$ cat src/rtl/screensaver_pkg.sv
// Shared screen geometry, colour type, motion FSM states and colour sequencing
// for the screensaver box blocks.
package screensaver_pkg;

  localparam int SCREEN_WIDTH  = 640;
  localparam int SCREEN_HEIGHT = 480;
  localparam int BOX_WIDTH     = 100;
  localparam int BOX_HEIGHT    = 100;
  localparam int XW            = $clog2(SCREEN_WIDTH);
  localparam int YW            = $clog2(SCREEN_HEIGHT);

  typedef logic [2:0] color_t;

  typedef enum logic [1:0] {IDLE, MOVE_X, MOVE_Y, COMMIT} motion_state_t;

  // Cycles 001..111; black is skipped so the box is always visible.
  function automatic color_t next_color(input color_t c);
    return (c == 3'b111) ? 3'b001 : c + 3'd1;
  endfunction

endpackage

$ cat src/rtl/box_motion_if.sv
// Frame-event inputs and published box state between video_timer,
// box_motion and the pixel-colour stage.
interface box_motion_if;
  import screensaver_pkg::*;

  logic [31:0]   frame;
  logic          pause;
  logic [XW-1:0] box_x;
  logic [YW-1:0] box_y;
  color_t        color;
  logic          bounce;
  logic          busy;

  modport master (output frame, pause, input box_x, box_y, color, bounce, busy);
  modport slave  (input frame, pause, output box_x, box_y, color, bounce, busy);
endinterface

$ cat src/rtl/axis_step.sv
// One-axis position step with edge reflection. Limit and step size are inputs
// so a single instance can be time-shared between the x and y axes.
module axis_step #(
  parameter int W = 10
) (
  input  logic [W-1:0] pos,
  input  logic         dir,
  input  logic [W-1:0] max,
  input  logic [W-1:0] speed,
  output logic [W-1:0] pos_next,
  output logic         dir_next,
  output logic         hit
);

  logic signed [W+1:0] traj;
  logic signed [W+1:0] lim;

  always_comb begin
    lim = $signed({2'b00, max});
    if (dir) traj = $signed({2'b00, pos}) - $signed({2'b00, speed});
    else     traj = $signed({2'b00, pos}) + $signed({2'b00, speed});

    pos_next = traj[W-1:0];
    dir_next = dir;
    hit      = 1'b0;
    // Landing exactly on an edge counts as a hit.
    if (traj <= 0) begin
      pos_next = '0;
      dir_next = 1'b0;
      hit      = 1'b1;
    end else if (traj >= lim) begin
      pos_next = max;
      dir_next = 1'b1;
      hit      = 1'b1;
    end
  end

endmodule

$ cat src/rtl/box_motion.sv
// Bounce-physics engine: steps the box once per frame-counter change and
// publishes position and colour together at COMMIT.
module box_motion
  import screensaver_pkg::*;
#(
  parameter int START_X = 50,
  parameter int START_Y = 50,
  parameter int SPEED_X = 2,
  parameter int SPEED_Y = 1
) (
  input  logic         clk,
  input  logic         rst_n,
  box_motion_if.slave  bus
);

  localparam int MAX_X = SCREEN_WIDTH - BOX_WIDTH;
  localparam int MAX_Y = SCREEN_HEIGHT - BOX_HEIGHT;
  localparam int AW    = (XW > YW) ? XW : YW;

  motion_state_t state;
  logic [31:0]   frame_prev;
  logic [XW-1:0] x_work;
  logic [YW-1:0] y_work;
  logic          dir_x, dir_y, hit_x, hit_y;

  logic [AW-1:0] ax_pos, ax_max, ax_speed, ax_next;
  logic          ax_dir, ax_dir_next, ax_hit;

  // The single stepper serves x in MOVE_X and y in MOVE_Y.
  always_comb begin
    if (state == MOVE_Y) begin
      ax_pos   = AW'(y_work);
      ax_dir   = dir_y;
      ax_max   = AW'(MAX_Y);
      ax_speed = AW'(SPEED_Y);
    end else begin
      ax_pos   = AW'(x_work);
      ax_dir   = dir_x;
      ax_max   = AW'(MAX_X);
      ax_speed = AW'(SPEED_X);
    end
  end

  axis_step #(.W(AW)) u_step (
    .pos      (ax_pos),
    .dir      (ax_dir),
    .max      (ax_max),
    .speed    (ax_speed),
    .pos_next (ax_next),
    .dir_next (ax_dir_next),
    .hit      (ax_hit)
  );

  always_ff @(posedge clk) begin
    if (!rst_n) begin
      state      <= IDLE;
      frame_prev <= '1;
      x_work     <= XW'(START_X);
      y_work     <= YW'(START_Y);
      dir_x      <= 1'b0;
      dir_y      <= 1'b0;
      hit_x      <= 1'b0;
      hit_y      <= 1'b0;
      bus.box_x  <= XW'(START_X);
      bus.box_y  <= YW'(START_Y);
      bus.color  <= 3'b111;
      bus.bounce <= 1'b0;
      bus.busy   <= 1'b0;
    end else begin
      bus.bounce <= 1'b0;
      unique case (state)
        IDLE: begin
          if (bus.frame != frame_prev) begin
            frame_prev <= bus.frame;
            if (!bus.pause) begin
              state    <= MOVE_X;
              bus.busy <= 1'b1;
              x_work   <= bus.box_x;
              y_work   <= bus.box_y;
            end
          end
        end
        MOVE_X: begin
          x_work <= ax_next[XW-1:0];
          dir_x  <= ax_dir_next;
          hit_x  <= ax_hit;
          state  <= MOVE_Y;
        end
        MOVE_Y: begin
          y_work <= ax_next[YW-1:0];
          dir_y  <= ax_dir_next;
          hit_y  <= ax_hit;
          state  <= COMMIT;
        end
        COMMIT: begin
          bus.box_x <= x_work;
          bus.box_y <= y_work;
          if (hit_x || hit_y) begin
            bus.color  <= next_color(bus.color);
            bus.bounce <= 1'b1;
          end
          bus.busy <= 1'b0;
          state    <= IDLE;
        end
        default: state <= IDLE;
      endcase
    end
  end

endmodule
$ cat src/flat_wrapper.sv
// flat-port wrapper written by rule: the top's interface ports become plain ports
module box_motion_flat import screensaver_pkg::*;
#(
  parameter int START_X = 50,
  parameter int START_Y = 50,
  parameter int SPEED_X = 2,
  parameter int SPEED_Y = 1
)
  (clk, rst_n, bus_frame, bus_pause, bus_box_x, bus_box_y, bus_color, bus_bounce, bus_busy);
  box_motion_if bus_i ();
  input  logic clk;
  input  logic rst_n;
  input wire logic [$bits(bus_i.frame)-1:0] bus_frame;
  input wire logic [$bits(bus_i.pause)-1:0] bus_pause;
  output wire logic [$bits(bus_i.box_x)-1:0] bus_box_x;
  output wire logic [$bits(bus_i.box_y)-1:0] bus_box_y;
  output wire logic [$bits(bus_i.color)-1:0] bus_color;
  output wire logic [$bits(bus_i.bounce)-1:0] bus_bounce;
  output wire logic [$bits(bus_i.busy)-1:0] bus_busy;
  assign bus_i.frame = bus_frame;
  assign bus_i.pause = bus_pause;
  assign bus_box_x = bus_i.box_x;
  assign bus_box_y = bus_i.box_y;
  assign bus_color = bus_i.color;
  assign bus_bounce = bus_i.bounce;
  assign bus_busy = bus_i.busy;
  box_motion #(.START_X(START_X), .START_Y(START_Y), .SPEED_X(SPEED_X), .SPEED_Y(SPEED_Y)) u_core (.clk(clk), .rst_n(rst_n), .bus(bus_i));
endmodule
$ cat config.mk
export PLATFORM = asap7
export DESIGN_NAME = box_motion_flat
export DESIGN_NICKNAME = d
export VERILOG_FILES = /design/src/rtl/screensaver_pkg.sv /design/src/rtl/box_motion_if.sv /design/src/rtl/axis_step.sv /design/src/rtl/box_motion.sv /design/src/flat_wrapper.sv
export SDC_FILE = /design/constraint.sdc
export NUM_CORES = 1
export LEC_CHECK = 0
export BUFFER_PORTS_ARGS = -buffer_cell BUFx2_ASAP7_75t_R
export CAP_MARGIN = 0
export CORE_AREA = 1 1 15.4 15.6
export CORNER = BC
export DETAILED_ROUTE_END_ITERATION = 10
export DIE_AREA = 0 0 16.4 16.6
export PLACE_DENSITY = 0.54
export SYNTH_ARGS = -nofsm -noshare
export SYNTH_HDL_FRONTEND = slang
export SYNTH_SLANG_ARGS = --single-unit
$ cat constraint.sdc
# times in ps, capacitances in fF
create_clock -name clk -period 420 [get_ports clk]
set_input_delay 42 -clock clk [delete_from_list [all_inputs] [get_ports clk]]
set_output_delay 42 -clock clk [all_outputs]
set_load 2 [all_outputs]
* Yosys cells after proc, flatten, opt, wreduce, memory -nomap -nowiden
Cells that the tools add are included.
Word-level totals: bits in registers 81, latch bits 0, bits in writable memories 0, bits in read-only memories 0, input bits 35, output and inout bits 24, logic and storage cells 62, memories kept 0
Operators by class: add/sub/neg operators 3, multiply operators 0, div/mod/pow operators 0, $lt $le $gt $ge 2, equality and inequality tests 7, shifts and indexed selects 0, muxes and demuxes 25, bitwise gates (word level) 0, reductions and logical operators 12
Operators with widths (number):
- 10-bit 2-to-1 mux | 6
- 32-bit != test | 1
- 10-bit case mux with 2 select lines | 1
- 9-bit 2-to-1 mux | 2
- 9-bit case mux with 2 select lines | 1
- 12-bit by 11-bit greater-or-equal comparator with 1-bit output | 1
- 12-bit by 1-bit less-or-equal comparator with 1-bit output, second input constant | 1
- 12-bit 2-to-1 mux | 1
- 10-bit by 10-bit adder with 11-bit output | 1
- 10-bit by 2-bit subtractor with 11-bit output | 1
- 3-bit AND reduction | 3
- 1-bit 2-to-1 mux | 8
- 2-bit case mux with 4 select lines | 1
- 2-bit AND reduction | 4
- 2-bit 2-to-1 mux | 3
- 2-bit nonzero test | 3
- 2-bit == test, second input constant | 2
- 3-bit by 1-bit adder with 3-bit output, second input constant | 1
- 3-bit == test, second input constant | 1
- 3-bit 2-to-1 mux | 1
- 2-bit by 1-bit == test with 1-bit output, second input constant | 1
- 2-bit zero test | 1
- 2-bit by 1-bit != test with 1-bit output, second input constant | 1
- 2-bit != test, second input constant | 1
- 2 further kinds | 2

* Depth between registers and ports, before layout
Gate-level depths: netlist of the first run.
depth after elaboration 8, gate-level depth with buffers 14, mapped depth without buffers 11

* Cells and area by module
From an unflattened synthesis of the first run, not the netlist that was laid out.
Unflattened totals: cell total of the unflattened synthesis 690, area, all modules 85.118 sq um
By module, submodules not included:
- box_motion | instances 1, cells an instance 504, area each 64.079 sq um, seq. area each 23.620 sq um
- axis_step | instances 1, cells an instance 186, area each 21.039 sq um, seq. area each 0.000 sq um

* Worst setup path before layout of the first run
Ideal clock, no wire load.
path kind register to register, start point register u_core.state[0], end point register u_core.x_work[6], setup time 15.3 ps, arrival time 331.7 ps, data required time 404.7 ps, setup slack 73.1 ps, cell stages (with the launch flop) 14, buffers on the path 2, clock period less this slack 346.9 ps, cells stage by stage DFFHQNx1 -> BUFx6f -> INVx5 -> BUFx12f -> OR4x1 -> AO221x2 -> OR4x1 -> OA211x2 -> AND5x1 -> OR4x1 -> AOI211x1 -> AND2x4 -> AND3x1 -> OA211x2
Between the ends: longest elaborated chain between the ends 8, elaborated cells between the ends (all ways) 19, classes of those cells add/sub (2); order compare (2); eq/ne (4); mux (8); reduce/logical (3)
RTL lines:
- from (decl) | RTL line box_motion.sv:20 | motion_state_t state;
- from (signal assigned) | RTL line box_motion.sv:56 | state <= IDLE;
- from (signal assigned) | RTL line box_motion.sv:76 | state <= MOVE_X;
- from (signal assigned) | RTL line box_motion.sv:87 | state <= MOVE_Y;
- 2-bit == test | RTL line box_motion.sv:31 | if (state == MOVE_Y) begin
- 10-bit 2-to-1 mux / 2-bit 2-to-1 mux (equally long branches) | RTL line box_motion.sv:31
- 10-bit by 10-bit adder with 11-bit output / 10-bit by 2-bit subtractor with 11-bit output (equally long branches) | RTL line axis_step.sv:21, axis_step.sv:20
- 12-bit 2-to-1 mux | RTL line axis_step.sv:20 | if (dir) traj = $signed({2'b00, pos}) - $signed({2'b00, speed});
- 12-bit by 11-bit greater-or-equal comparator with 1-bit output | RTL line axis_step.sv:31 | end else if (traj >= lim) begin
- 10-bit 2-to-1 mux | RTL line axis_step.sv:31
- 10-bit 2-to-1 mux | RTL line axis_step.sv:27 | if (traj <= 0) begin
- 10-bit case mux with 2 select lines | RTL line box_motion.sv:71 | unique case (state)
- to (signal assigned) | RTL line box_motion.sv:58 | x_work <= XW'(START_X);
- to (signal assigned) | RTL line box_motion.sv:78 | x_work <= bus.box_x;
- to (signal assigned) | RTL line box_motion.sv:84 | x_work <= ax_next[XW-1:0];
- to (decl) | RTL line box_motion.sv:22 | logic [XW-1:0] x_work;
Several ways; a longest one is shown, not always the timed one. A chain may end at the register's enable or synchronous reset.

* Worst setup path after layout of the first run
start point register u_core.state[0], end point register u_core.x_work[7]
The elaborated chain is that of the path after synthesis.

==> results of run 1 <==
[metrics by stage]
step	cell area, um^2	setup slack (ps)	instances
4_1_cts	78.3	35.4	714
3_3_place_gp	76.3	34.2	698
5_1_grt	78.3	23.2	714
6_report	78.3	31.7	714
2_1_floorplan	71.1	73.1	562
3_5_place_dp	76.3	33.1	698
[worst reg2reg max path: stages, from the launching register on]
cell	delay, ps
DFFHQNx1	56
BUFx3	43
AND3x1	38
NOR2x1	27
OR4x1	32
OA211x2	34
AND5x1	23
OR4x1	30
AOI211x1	37
AND3x1	27
OA211x2	21
OA21x2	15
[layout make-up]
type	count	area share (%)
Timing Repair Buffer	65	6.25
Multi-Input combinational cell	405	54.6
Tap cell	106	3.95
Clock buffer	12	2.18
Clock inverter	4	0.465
Inverter	41	2.38
Sequential cell	81	30.2
[cells in the final DEF, fill, tap and decap left out, types with 2 or more instances in the layout]
master / count
INVx1: 39
NAND2x1: 82
AOI21x1: 7
OA211x2: 31
AO22x1: 4
OR4x1: 9
DFFHQNx1: 81
AOI221x1: 2
AO211x2: 2
AOI22x1: 3
AOI211x1: 5
OAI21x1: 10
AND5x1: 4
NOR2x1: 11
XOR2x2: 29
BUFx2: 58
BUFx4: 9
OA21x2: 28
AO221x1: 3
BUFx3: 6
AO32x1: 2
AND4x1: 9
NOR3x1: 2
OR2x2: 38
OA22x2: 2
OR5x1: 4
INVx5: 2
AO21x1: 62
AND3x1: 15
OR3x1: 11
XNOR2x2: 7
AND2x2: 15
INVx3: 2
[kinds of logic after synthesis]
group	after synthesis	share of synthesized area, %
simple gates	203	26.1
compound gates	166	26.0
flops	81	33.2
buf+inv	76	6.62
xor+xnor	36	8.12
[power by group]
| part | internal, uW | switching (uW) | total (uW) | leakage, uW |
|---|---|---|---|---|
| logic | 110 | 110 | 220 | 0.0392 |
| clock network | 111 | 115 | 226 | 0.00173 |
| registers | 316 | 20.3 | 336 | 0.0118 |
| total | 538 | 245 | 783 | 0.0527 |
[layer usage]
metal  global-route usage, %  part of all wire, %  vias up
M7                         0                    0        -
M6                         0                    0        0
M5                      2.37                  3.1        0
M4                      1.96                  8.5       41
M3                      12.6                   45      265
M2                      17.4                   43     2766
M1                         -                    -     2020
[state kept, by name, indices dropped and copies added, names as in the netlist]
register           flops
u_core.bus.box_y       9
u_core.dir_x           1
u_core.bus.box_x      10
u_core.hit_x           1
u_core.state           2
u_core.bus.color       3
u_core.dir_y           1
u_core.bus.busy        1
u_core.bus.bounce      1
u_core.hit_y           1
u_core.x_work         10
u_core.frame_prev     32
u_core.y_work          9
[final timing paths]
check / slack, ps / cells after the start / startpoint / end
min reg2reg: 48 / 2 / u_core.bus.box_y[5] / u_core.bus.box_y[5]
max reg2reg: 32 / 11 / u_core.state[0] / u_core.x_work[7]
max: 32 / 11 / u_core.state[0] / u_core.x_work[7]
min: 21 / 3 / bus_frame[25] / u_core.frame_prev[25]
==> impl_metrics.toml, run 1 <==
[grt]
grt_overflow = 0
track_usage_pct = 7.00
first_global_vias = 4718
grt_max_degree = 39
grt_pass1_wl_um = 2420

[sta]
fin_skew_ps = 4.06
hold_viol = 0
worstMarginPinSlew_ps = 218
slew_headroom_pct = 32.0
rsz0062_at_grt = "no"
tns_ps = 0
fin_hold_ws_ps = 21.0
finalSetupViolCount = 0
min_period_over_period_pct = 92.5
period_needed_ps = 388
fmax_mhz = 2580
drv_slew = 0

[die]
fp.coreArea_um2 = 206
start_util_pct = 34.6
die-height_um = 16.6
die_x_um = 16.4
io_pins = 59
rows = 53
dieArea_um2 = 272

[finish]
drive_gt1_share_pct = 39.6
num-nets-final = 638
area_delta_synth_final_pct = 10.2
seq_area_um2 = 23.6
final_util_pct = 38.1
multi_input_area_um2 = 42.8
diodes = 0
fill_cells = 1022

[critical_path]
worstSetupStartpointType = "register"
worstSetupPathType = "register to register"
slowest_stage = "DFFHQNx1"
required_ps = 461
crit_chain = "BUFx3 > AND3x1 > NOR2x1 > OR4x1 > OA211x2 > AND5x1 > OR4x1 > AOI211x1 > AND3x1 > OA211x2 > OA21x2"
path_max_fanout = 31
worst-path-buf-inv = 1
slowest_delay_ps = 56
end_kind = "register"
crit_family = "simple AND/OR/NAND/NOR gates"
worstPathArrival_ps = 429

[route]
vias = 5092
wl_m3_um = 697
firstDrtPassIters = 4
drt_iter0_drc = 109
wl_m4_um = 133
wl_um = 1560
m2Wirelength_um = 676
detail-route-antenna-nets = 0
wl_per_cell_um = 2.18
drc = 0
vias_per_cell = 7.13

[status]
run_status = "finished clean"

[power_and_ir_drop]
power_uw = 783
power_per_cell_area_mw_per_mm2 = 9990
ir_drop_v = 0.00277
leakage_uw = 0.0527

[clock_tree]
clk_latency_ps = 49
max-clock-path-buffers = 2
numClockSinks = 81
cts_setup_buffers = 0
ctsResizeCount = 0
root_buffer = "BUFx4"
cts_buffers = 9
cts_tree = "done"
htreeDepth = 3
ctsHoldBuffers = 0
path_clk_slew_ps = 21

[flow_run]
maxCapViolCount = 0

[synth]
synth_most_common_cell = "NAND2x1"
syn_area_um2 = 71.1
synthArstFlopShare_pct = 0
synth_ff_type = "DFFHQNx1"
synth.distinct_cells = 41
ys_top_cells_by_count = "NAND2x1 (82), DFFHQNx1 (81), AO21x1 (62)"
synthTopCellsByArea = "DFFHQNx1 (33%), NAND2x1 (10%), AO21x1 (7.6%)"
synthCells = 562
syn_area_per_cell_um2 = 0.126
syn_nets = 597
yosys_warnings = 1
yosys.area.top_type = "DFFHQNx1"
synth_seq_area_share_pct = 33.2
synth-seq-cells = 81
synth_top_area_share_pct = 33.2

[worst_hold_path]
hold_path.class = "input port to register"

[place]
globalplace.congestion = 0.572
port_buffers = 58
dp_hpwl_um = 1120
Power figures use the tool's default switching activity.
==> inputs of run 2 (changes only) <==
--- a/config.mk
+++ b/config.mk
@@ -11,7 +11,7 @@
 export CORNER = BC
 export DETAILED_ROUTE_END_ITERATION = 10
 export DIE_AREA = 0 0 16.4 16.6
-export PLACE_DENSITY = 0.54
+export PLACE_DENSITY = 0.55
 export SYNTH_ARGS = -nofsm -noshare
 export SYNTH_HDL_FRONTEND = slang
 export SYNTH_SLANG_ARGS = --single-unit
==> constraint.sdc (replaced) <==
# times in ps, capacitances in fF
create_clock -name clk -period 326 [get_ports clk]
set_input_delay 32.6 -clock clk [delete_from_list [all_inputs] [get_ports clk]]
set_output_delay 32.6 -clock clk [all_outputs]
set_load 2 [all_outputs]
==> impl_metrics.toml, run 2 (synthesized netlist as in run 1, its figures left out) <==
[critical_path]
worstPathArrival_ps = 381
worstSetupPathType = "register to register"
r2r_slack_ps = -15
timing.rr.start = "u_core.state[0]"
path_max_fanout = 11
reg2reg_to = "u_core.x_work[7]"
required_ps = 367
reg2regPathDepth = 13
end_kind = "register"
worstSetupStartpointType = "register"

[grt]
grt_use_m2_pct = 16.2
grt_overflow = 0
track_usage_pct = 7.39
grt_use_m4_pct = 2.06
first_global_vias = 5121
grt_pass1_wl_um = 2570
grt_max_degree = 39
grt_use_m3_pct = 15.1
grt_busiest_layer = "M2"

[finish]
largest_reg_flops = 32
regMostFlops = "u_core.frame_prev"
drive_gt1_share_pct = 47.1
seq_area_um2 = 23.6
layout_common_cells = "NAND2x1 (81), DFFHQNx1 (81), BUFx3 (64)"
diodes = 0
num-nets-final = 711
multi_input_area_um2 = 43.0
area_delta_synth_final_pct = 21.0
fill_cells = 1004
reg.largest.list = "u_core.frame_prev: 32 flops, u_core.bus.box_x: 10 flops, u_core.x_work: 10 flops"

[sta]
min_period_over_period_pct = 105
fmax_mhz = 2930
finalSetupViolCount = 22
drv_slew = 0
worst_slack_ps = -14.8
hold_viol = 0
period_needed_ps = 341
rsz0062_at_grt = "yes"
fin_hold_ws_ps = 10.5
fin_skew_ps = 3.98
worstMarginPinSlew_ps = 123
slew_headroom_pct = 61.6

[status]
violations = "negative setup slack"
run_status = "finished, violations left"

[route]
drt_iter0_drc = 90
wl_um = 1640
detail-route-antenna-nets = 0
vias_per_cell = 6.82
vias = 5367
firstDrtPassIters = 3
drc = 0
wl_per_cell_um = 2.09

[clock_tree]
htreeDepth = 3
max-clock-path-buffers = 2
numClockSinks = 81
cts_tree = "done"
clk_latency_ps = 50
cts_buffers = 9
root_buffer = "BUFx4"
path_clk_slew_ps = 21
ctsHoldBuffers = 0

[power_and_ir_drop]
internal_power_uw = 731
power_per_cell_area_mw_per_mm2 = 12300
p_seq_share_pct = 40.7
combinationalPowerShare_pct = 32.7
switching_share_pct = 30.9
switching_power_uw = 327
leakage_uw = 0.0622
ir_drop_v = 0.00257
pwr-share-clk_pct = 26.6

[die]
start_util_pct = 34.6
dieArea_um2 = 272
fp.coreArea_um2 = 206
io_pins = 59
die_x_um = 16.4
rows = 53
die-height_um = 16.6

[place]
port_buffers = 58
dp_hpwl_um = 1250
pre_cts_slack_ps = -17.7
globalplace.congestion = 0.574

[worst_hold_path]
min_to = "u_core.frame_prev[0]"
min-delay-start = "bus_frame[0]"
hold_depth = 3
hold_path.class = "input port to register"

[flow_run]
maxCapViolCount = 0
## run 2: cell count changes in the layout (fill, tap and decap cells not counted), sizes merged
cell,previous run,this run
INV,45,44
CKINVDC,0,1
BUF,77,150
## run 2: layer usage
metal / share of wire [%] / wire (um)
M5: 3.1 / 51
M3: 50 / 815
M7: 0 / 0
M6: 0 / 0
M4: 8.0 / 132
M2: 39 / 645
## run 2: what timing repair did
action,in CTS,in global routing
gates resized for setup,10,4
pin swaps,18,37
setup buffers,11,4
setup endpoints to repair,21,23
## run 2: worst max path at each step
stage                     cells past startpoint       startpoint  slack (ps)                to
after floorplan                              13  u_core.state[0]         -15  u_core.x_work[7]
after global placement                       14  u_core.state[0]         -14  u_core.x_work[7]
after detailed placement                     14  u_core.state[0]         -18  u_core.x_work[7]
after CTS                                    13  u_core.state[0]         -12  u_core.x_work[7]
after global routing                         13  u_core.state[0]         -18  u_core.x_work[6]
final                                        13  u_core.state[0]         -15  u_core.x_work[7]
## run 2: power groups by stage
stage / combinational (uW) / sequential [uW] / clock (uW)
2_1_floorplan: 252 / 443 / 0
3_3_place_gp: 324 / 445 / 0
3_5_place_dp: 325 / 445 / 0
4_1_cts: 341 / 431 / 286
5_1_grt: 358 / 432 / 297
6_report: 346 / 431 / 282
## run 2: final cells by class
type                       count  share of cell area, %
multi-input combinational    405                   50.0
sequential                    81                   27.5
timing repair buffer         138                   14.2
tap                          106                   3.59
inverter                      41                   2.20
clock buffer                  12                   1.88
clock inverter                 4                  0.661
## run 2: critical path, stage by stage (launching register included)
cell	delay [ps]
DFFHQNx1	43
BUFx6f	20
BUFx12f	16
AO21x1	20
AO221x2	30
OR4x1	28
OA211x2	31
OA21x2	21
OR4x1	31
AOI211x1	18
BUFx6f	17
AND3x1	20
OA211x2	20
OA21x2	15
## run 2: stage by stage
stage / cells / area, um^2 / utilization, % / total power [uW] / setup TNS, ps
2_1_floorplan: 562 / 71.1 / - / 695 / -80.8
3_3_place_gp: 756 / 81.9 / 39.8 / 769 / -152
3_5_place_dp: 756 / 81.9 / 39.8 / 771 / -206
4_1_cts: 783 / 85.5 / 41.6 / 1060 / -101
5_1_grt: 787 / 86.0 / 41.8 / 1090 / -225
6_report: 787 / 86.0 / 41.8 / 1060 / -126
==> inputs of run 3 (changes only) <==
--- a/config.mk
+++ b/config.mk
@@ -5,13 +5,14 @@
 export SDC_FILE = /design/constraint.sdc
 export NUM_CORES = 1
 export LEC_CHECK = 0
+export ABC_AREA = 1
 export BUFFER_PORTS_ARGS = -buffer_cell BUFx2_ASAP7_75t_R
 export CAP_MARGIN = 0
-export CORE_AREA = 1 1 15.4 15.6
+export CORE_AREA = 1 1 15.7 15.9
 export CORNER = BC
 export DETAILED_ROUTE_END_ITERATION = 10
-export DIE_AREA = 0 0 16.4 16.6
-export PLACE_DENSITY = 0.55
+export DIE_AREA = 0 0 16.7 16.9
+export PLACE_DENSITY = 0.56
 export SYNTH_ARGS = -nofsm -noshare
 export SYNTH_HDL_FRONTEND = slang
 export SYNTH_SLANG_ARGS = --single-unit
==> constraint.sdc (replaced) <==
# times in ps, capacitances in fF
create_clock -name clk -period 326 [get_ports clk]
set_input_delay 48.9 -clock clk [delete_from_list [all_inputs] [get_ports clk]]
set_output_delay 48.9 -clock clk [all_outputs]
set_load 2 [all_outputs]
==> impl_metrics.toml, run 3 <==
[clock_tree]
numClockSinks = 81
cts_buffers = 9
cts_tree = "done"
clk_latency_ps = 49
root_buffer = "BUFx4"
path_clk_slew_ps = 20
htreeDepth = 3
ctsHoldBuffers = 0
max-clock-path-buffers = 2

[route]
vias_per_cell = 6.44
drt_iter0_drc = 59
top_layer_used = "M5"
vias = 5516
wl_um = 1660
drc = 0
firstDrtPassIters = 3
wl_per_cell_um = 1.93
detail-route-antenna-nets = 0
wl_m4_um = 101
m2Wirelength_um = 653
wl_m3_um = 855

[synth]
synth_most_common_cell = "AO21x1"
synthCells = 612
synth.distinct_cells = 32
synth_seq_area_share_pct = 31.7
syn_nets = 647
ys_top_cells_by_count = "AO21x1 (105), INVx1 (92), DFFHQNx1 (81)"
yosys_warnings = 1
synth-seq-cells = 81
syn_area_um2 = 74.5
yosys.area.top_type = "DFFHQNx1"
synth_top_area_share_pct = 31.7
synthArstFlopShare_pct = 0
synth_ff_type = "DFFHQNx1"
synthTopCellsByArea = "DFFHQNx1 (32%), AO21x1 (12%), AOI21x1 (7.7%)"
syn_area_per_cell_um2 = 0.122

[sta]
fin_skew_ps = 3.78
worstMarginPinSlew_ps = 85.7
drv_slew = 0
hold_viol = 0
min_period_over_period_pct = 101
fmax_mhz = 3040
finalSetupViolCount = 9
slew_headroom_pct = 73.2
rsz0062_at_grt = "yes"
period_needed_ps = 329
fin_hold_ws_ps = 24.1
worst_slack_ps = -2.75

[grt]
track_usage_pct = 7.34
grt_pass1_wl_um = 2660
grt_max_degree = 33
grt_overflow = 0
first_global_vias = 5487

[critical_path]
reg2reg_to = "u_core.y_work[1]"
r2r_slack_ps = -3
slowest_stage = "DFFHQNx1"
crit_family = "simple AND/OR/NAND/NOR gates"
crit_chain = "BUFx6f > INVx8 > NOR2x2 > NAND2x1 > OAI21x1 > AND2x4 > NAND3x2 > BUFx3 > OAI21x1 > NOR2x2 > INVx3 > NAND2x2 > INVx2 > OR3x1 > OAI21x1 > BUFx6f > NOR2x2 > AO21x1 > AO21x2"
worstPathArrival_ps = 376
path_max_fanout = 8
worst-path-buf-inv = 6
timing.rr.start = "u_core.state[0]"
worstSetupPathType = "register to register"
required_ps = 374
slowest_delay_ps = 45
reg2regPathDepth = 19
end_kind = "register"
worstSetupStartpointType = "register"

[die]
fp.coreArea_um2 = 213
die_x_um = 16.7
die-height_um = 16.9
start_util_pct = 34.9
io_pins = 59
dieArea_um2 = 282
rows = 54

[power_and_ir_drop]
power_per_cell_area_mw_per_mm2 = 14400
ir_drop_v = 0.00442
leakage_uw = 0.0624

[worst_hold_path]
hold_path.class = "input port to register"
hold_depth = 3
min-delay-start = "bus_frame[25]"
min_to = "u_core.frame_prev[25]"

[finish]
area_delta_synth_final_pct = 23.1
layout_common_cells = "AO21x1 (104), INVx1 (89), DFFHQNx1 (81)"
reg.largest.list = "u_core.frame_prev: 32 flops, u_core.bus.box_x: 10 flops, u_core.x_work: 10 flops"
num-nets-final = 780
finalNonFillerCells = 857
drive_gt1_share_pct = 38.3
diodes = 0
regMostFlops = "u_core.frame_prev"
largest_reg_flops = 32
final_common_cell = "AO21x1"

[place]
globalplace.congestion = 0.603
dp_hpwl_um = 1290
port_buffers = 58
dpl.cell_count = 812

[status]
run_status = "finished, violations left"
violations = "negative setup slack"

[flow_run]
maxCapViolCount = 0
==> run 3: cell count changes after synthesis, sizes merged, moves of 24 or more <==
cell	change
OAI21	+33
INV	+60
AOI21	+42
OA211	-30
NAND2	-24
OR2	-36
AO21	+45
==> run 3: repair_timing <==
item,4_1_cts,5_1_grt
setup buffers,16,13
resized for setup,7,12
gates cloned,1,0
setup endpoints to repair,21,23
pin swaps,23,37
==> run 3: worst max path at each step <==
stage,startpoint,end,cells past startpoint
final,u_core.state[0],u_core.y_work[1],19
after global routing,u_core.state[0],u_core.x_work[6],19
after CTS,u_core.state[0],u_core.y_work[8],18
after detailed placement,u_core.state[0],u_core.x_work[5],18
after global placement,u_core.state[0],u_core.y_work[1],19
after floorplan,u_core.state[0],u_core.x_work[8],20
==> run 3: kinds of logic after synthesis <==
group | synth area share (%)
buffers and inverters | 9.41
xor gates and xnor gates | 7.96
and+or+nand+nor | 19.4
DFF | 31.7
AOI/OAI and AO/OA | 31.5
==> run 3: through the flow <==
step | utilization, % | setup TNS [ps] | power, uW | cell area, um^2 | setup WS (ps)
floorplan | - | -8.51 | 838 | 74.6 | -2.66
global placement | 40.0 | -22.0 | 944 | 85.3 | -4.44
detailed placement | 40.0 | -79.3 | 946 | 85.3 | -7.03
CTS | 42.1 | -12.6 | 1310 | 89.8 | -2.41
global route | 43.0 | -237 | 1360 | 91.8 | -15.3
finish | 43.0 | -13.8 | 1320 | 91.8 | -2.75
==> run 3: layout make-up <==
cell class | count | area (um^2)
Fill cell | 1078 | 122
Multi-Input combinational cell | 405 | 44.9
Sequential cell | 81 | 23.6
Timing Repair Buffer | 147 | 12.8
Inverter | 101 | 4.75
Tap cell | 108 | 3.15
Clock buffer | 14 | 2.54
Clock inverter | 1 | 0.0729
==> run 3: routing by layer <==
metal	vias up	global-route usage, %
M1	2258	-
M2	3021	15.6
M3	195	15.8
M4	42	2.25
M5	0	1.78
M6	0	0
M7	-	0
==> run 3: worst register-to-register path: cells and delay by family, from the launching register on <==
kind | cells | stage delay [ps]
and+or+nand+nor | 8 | 126
DFF | 1 | 45
buffers and inverters | 6 | 77
AOI/OAI and AO/OA | 5 | 79
==> run 3: power breakdown <==
part / leakage (uW) / switching, uW / total [uW] / internal (uW)
logic: 0.0481 / 271 / 519 / 248
clock network: 0.00238 / 136 / 350 / 214
registers: 0.0119 / 27.9 / 456 / 428
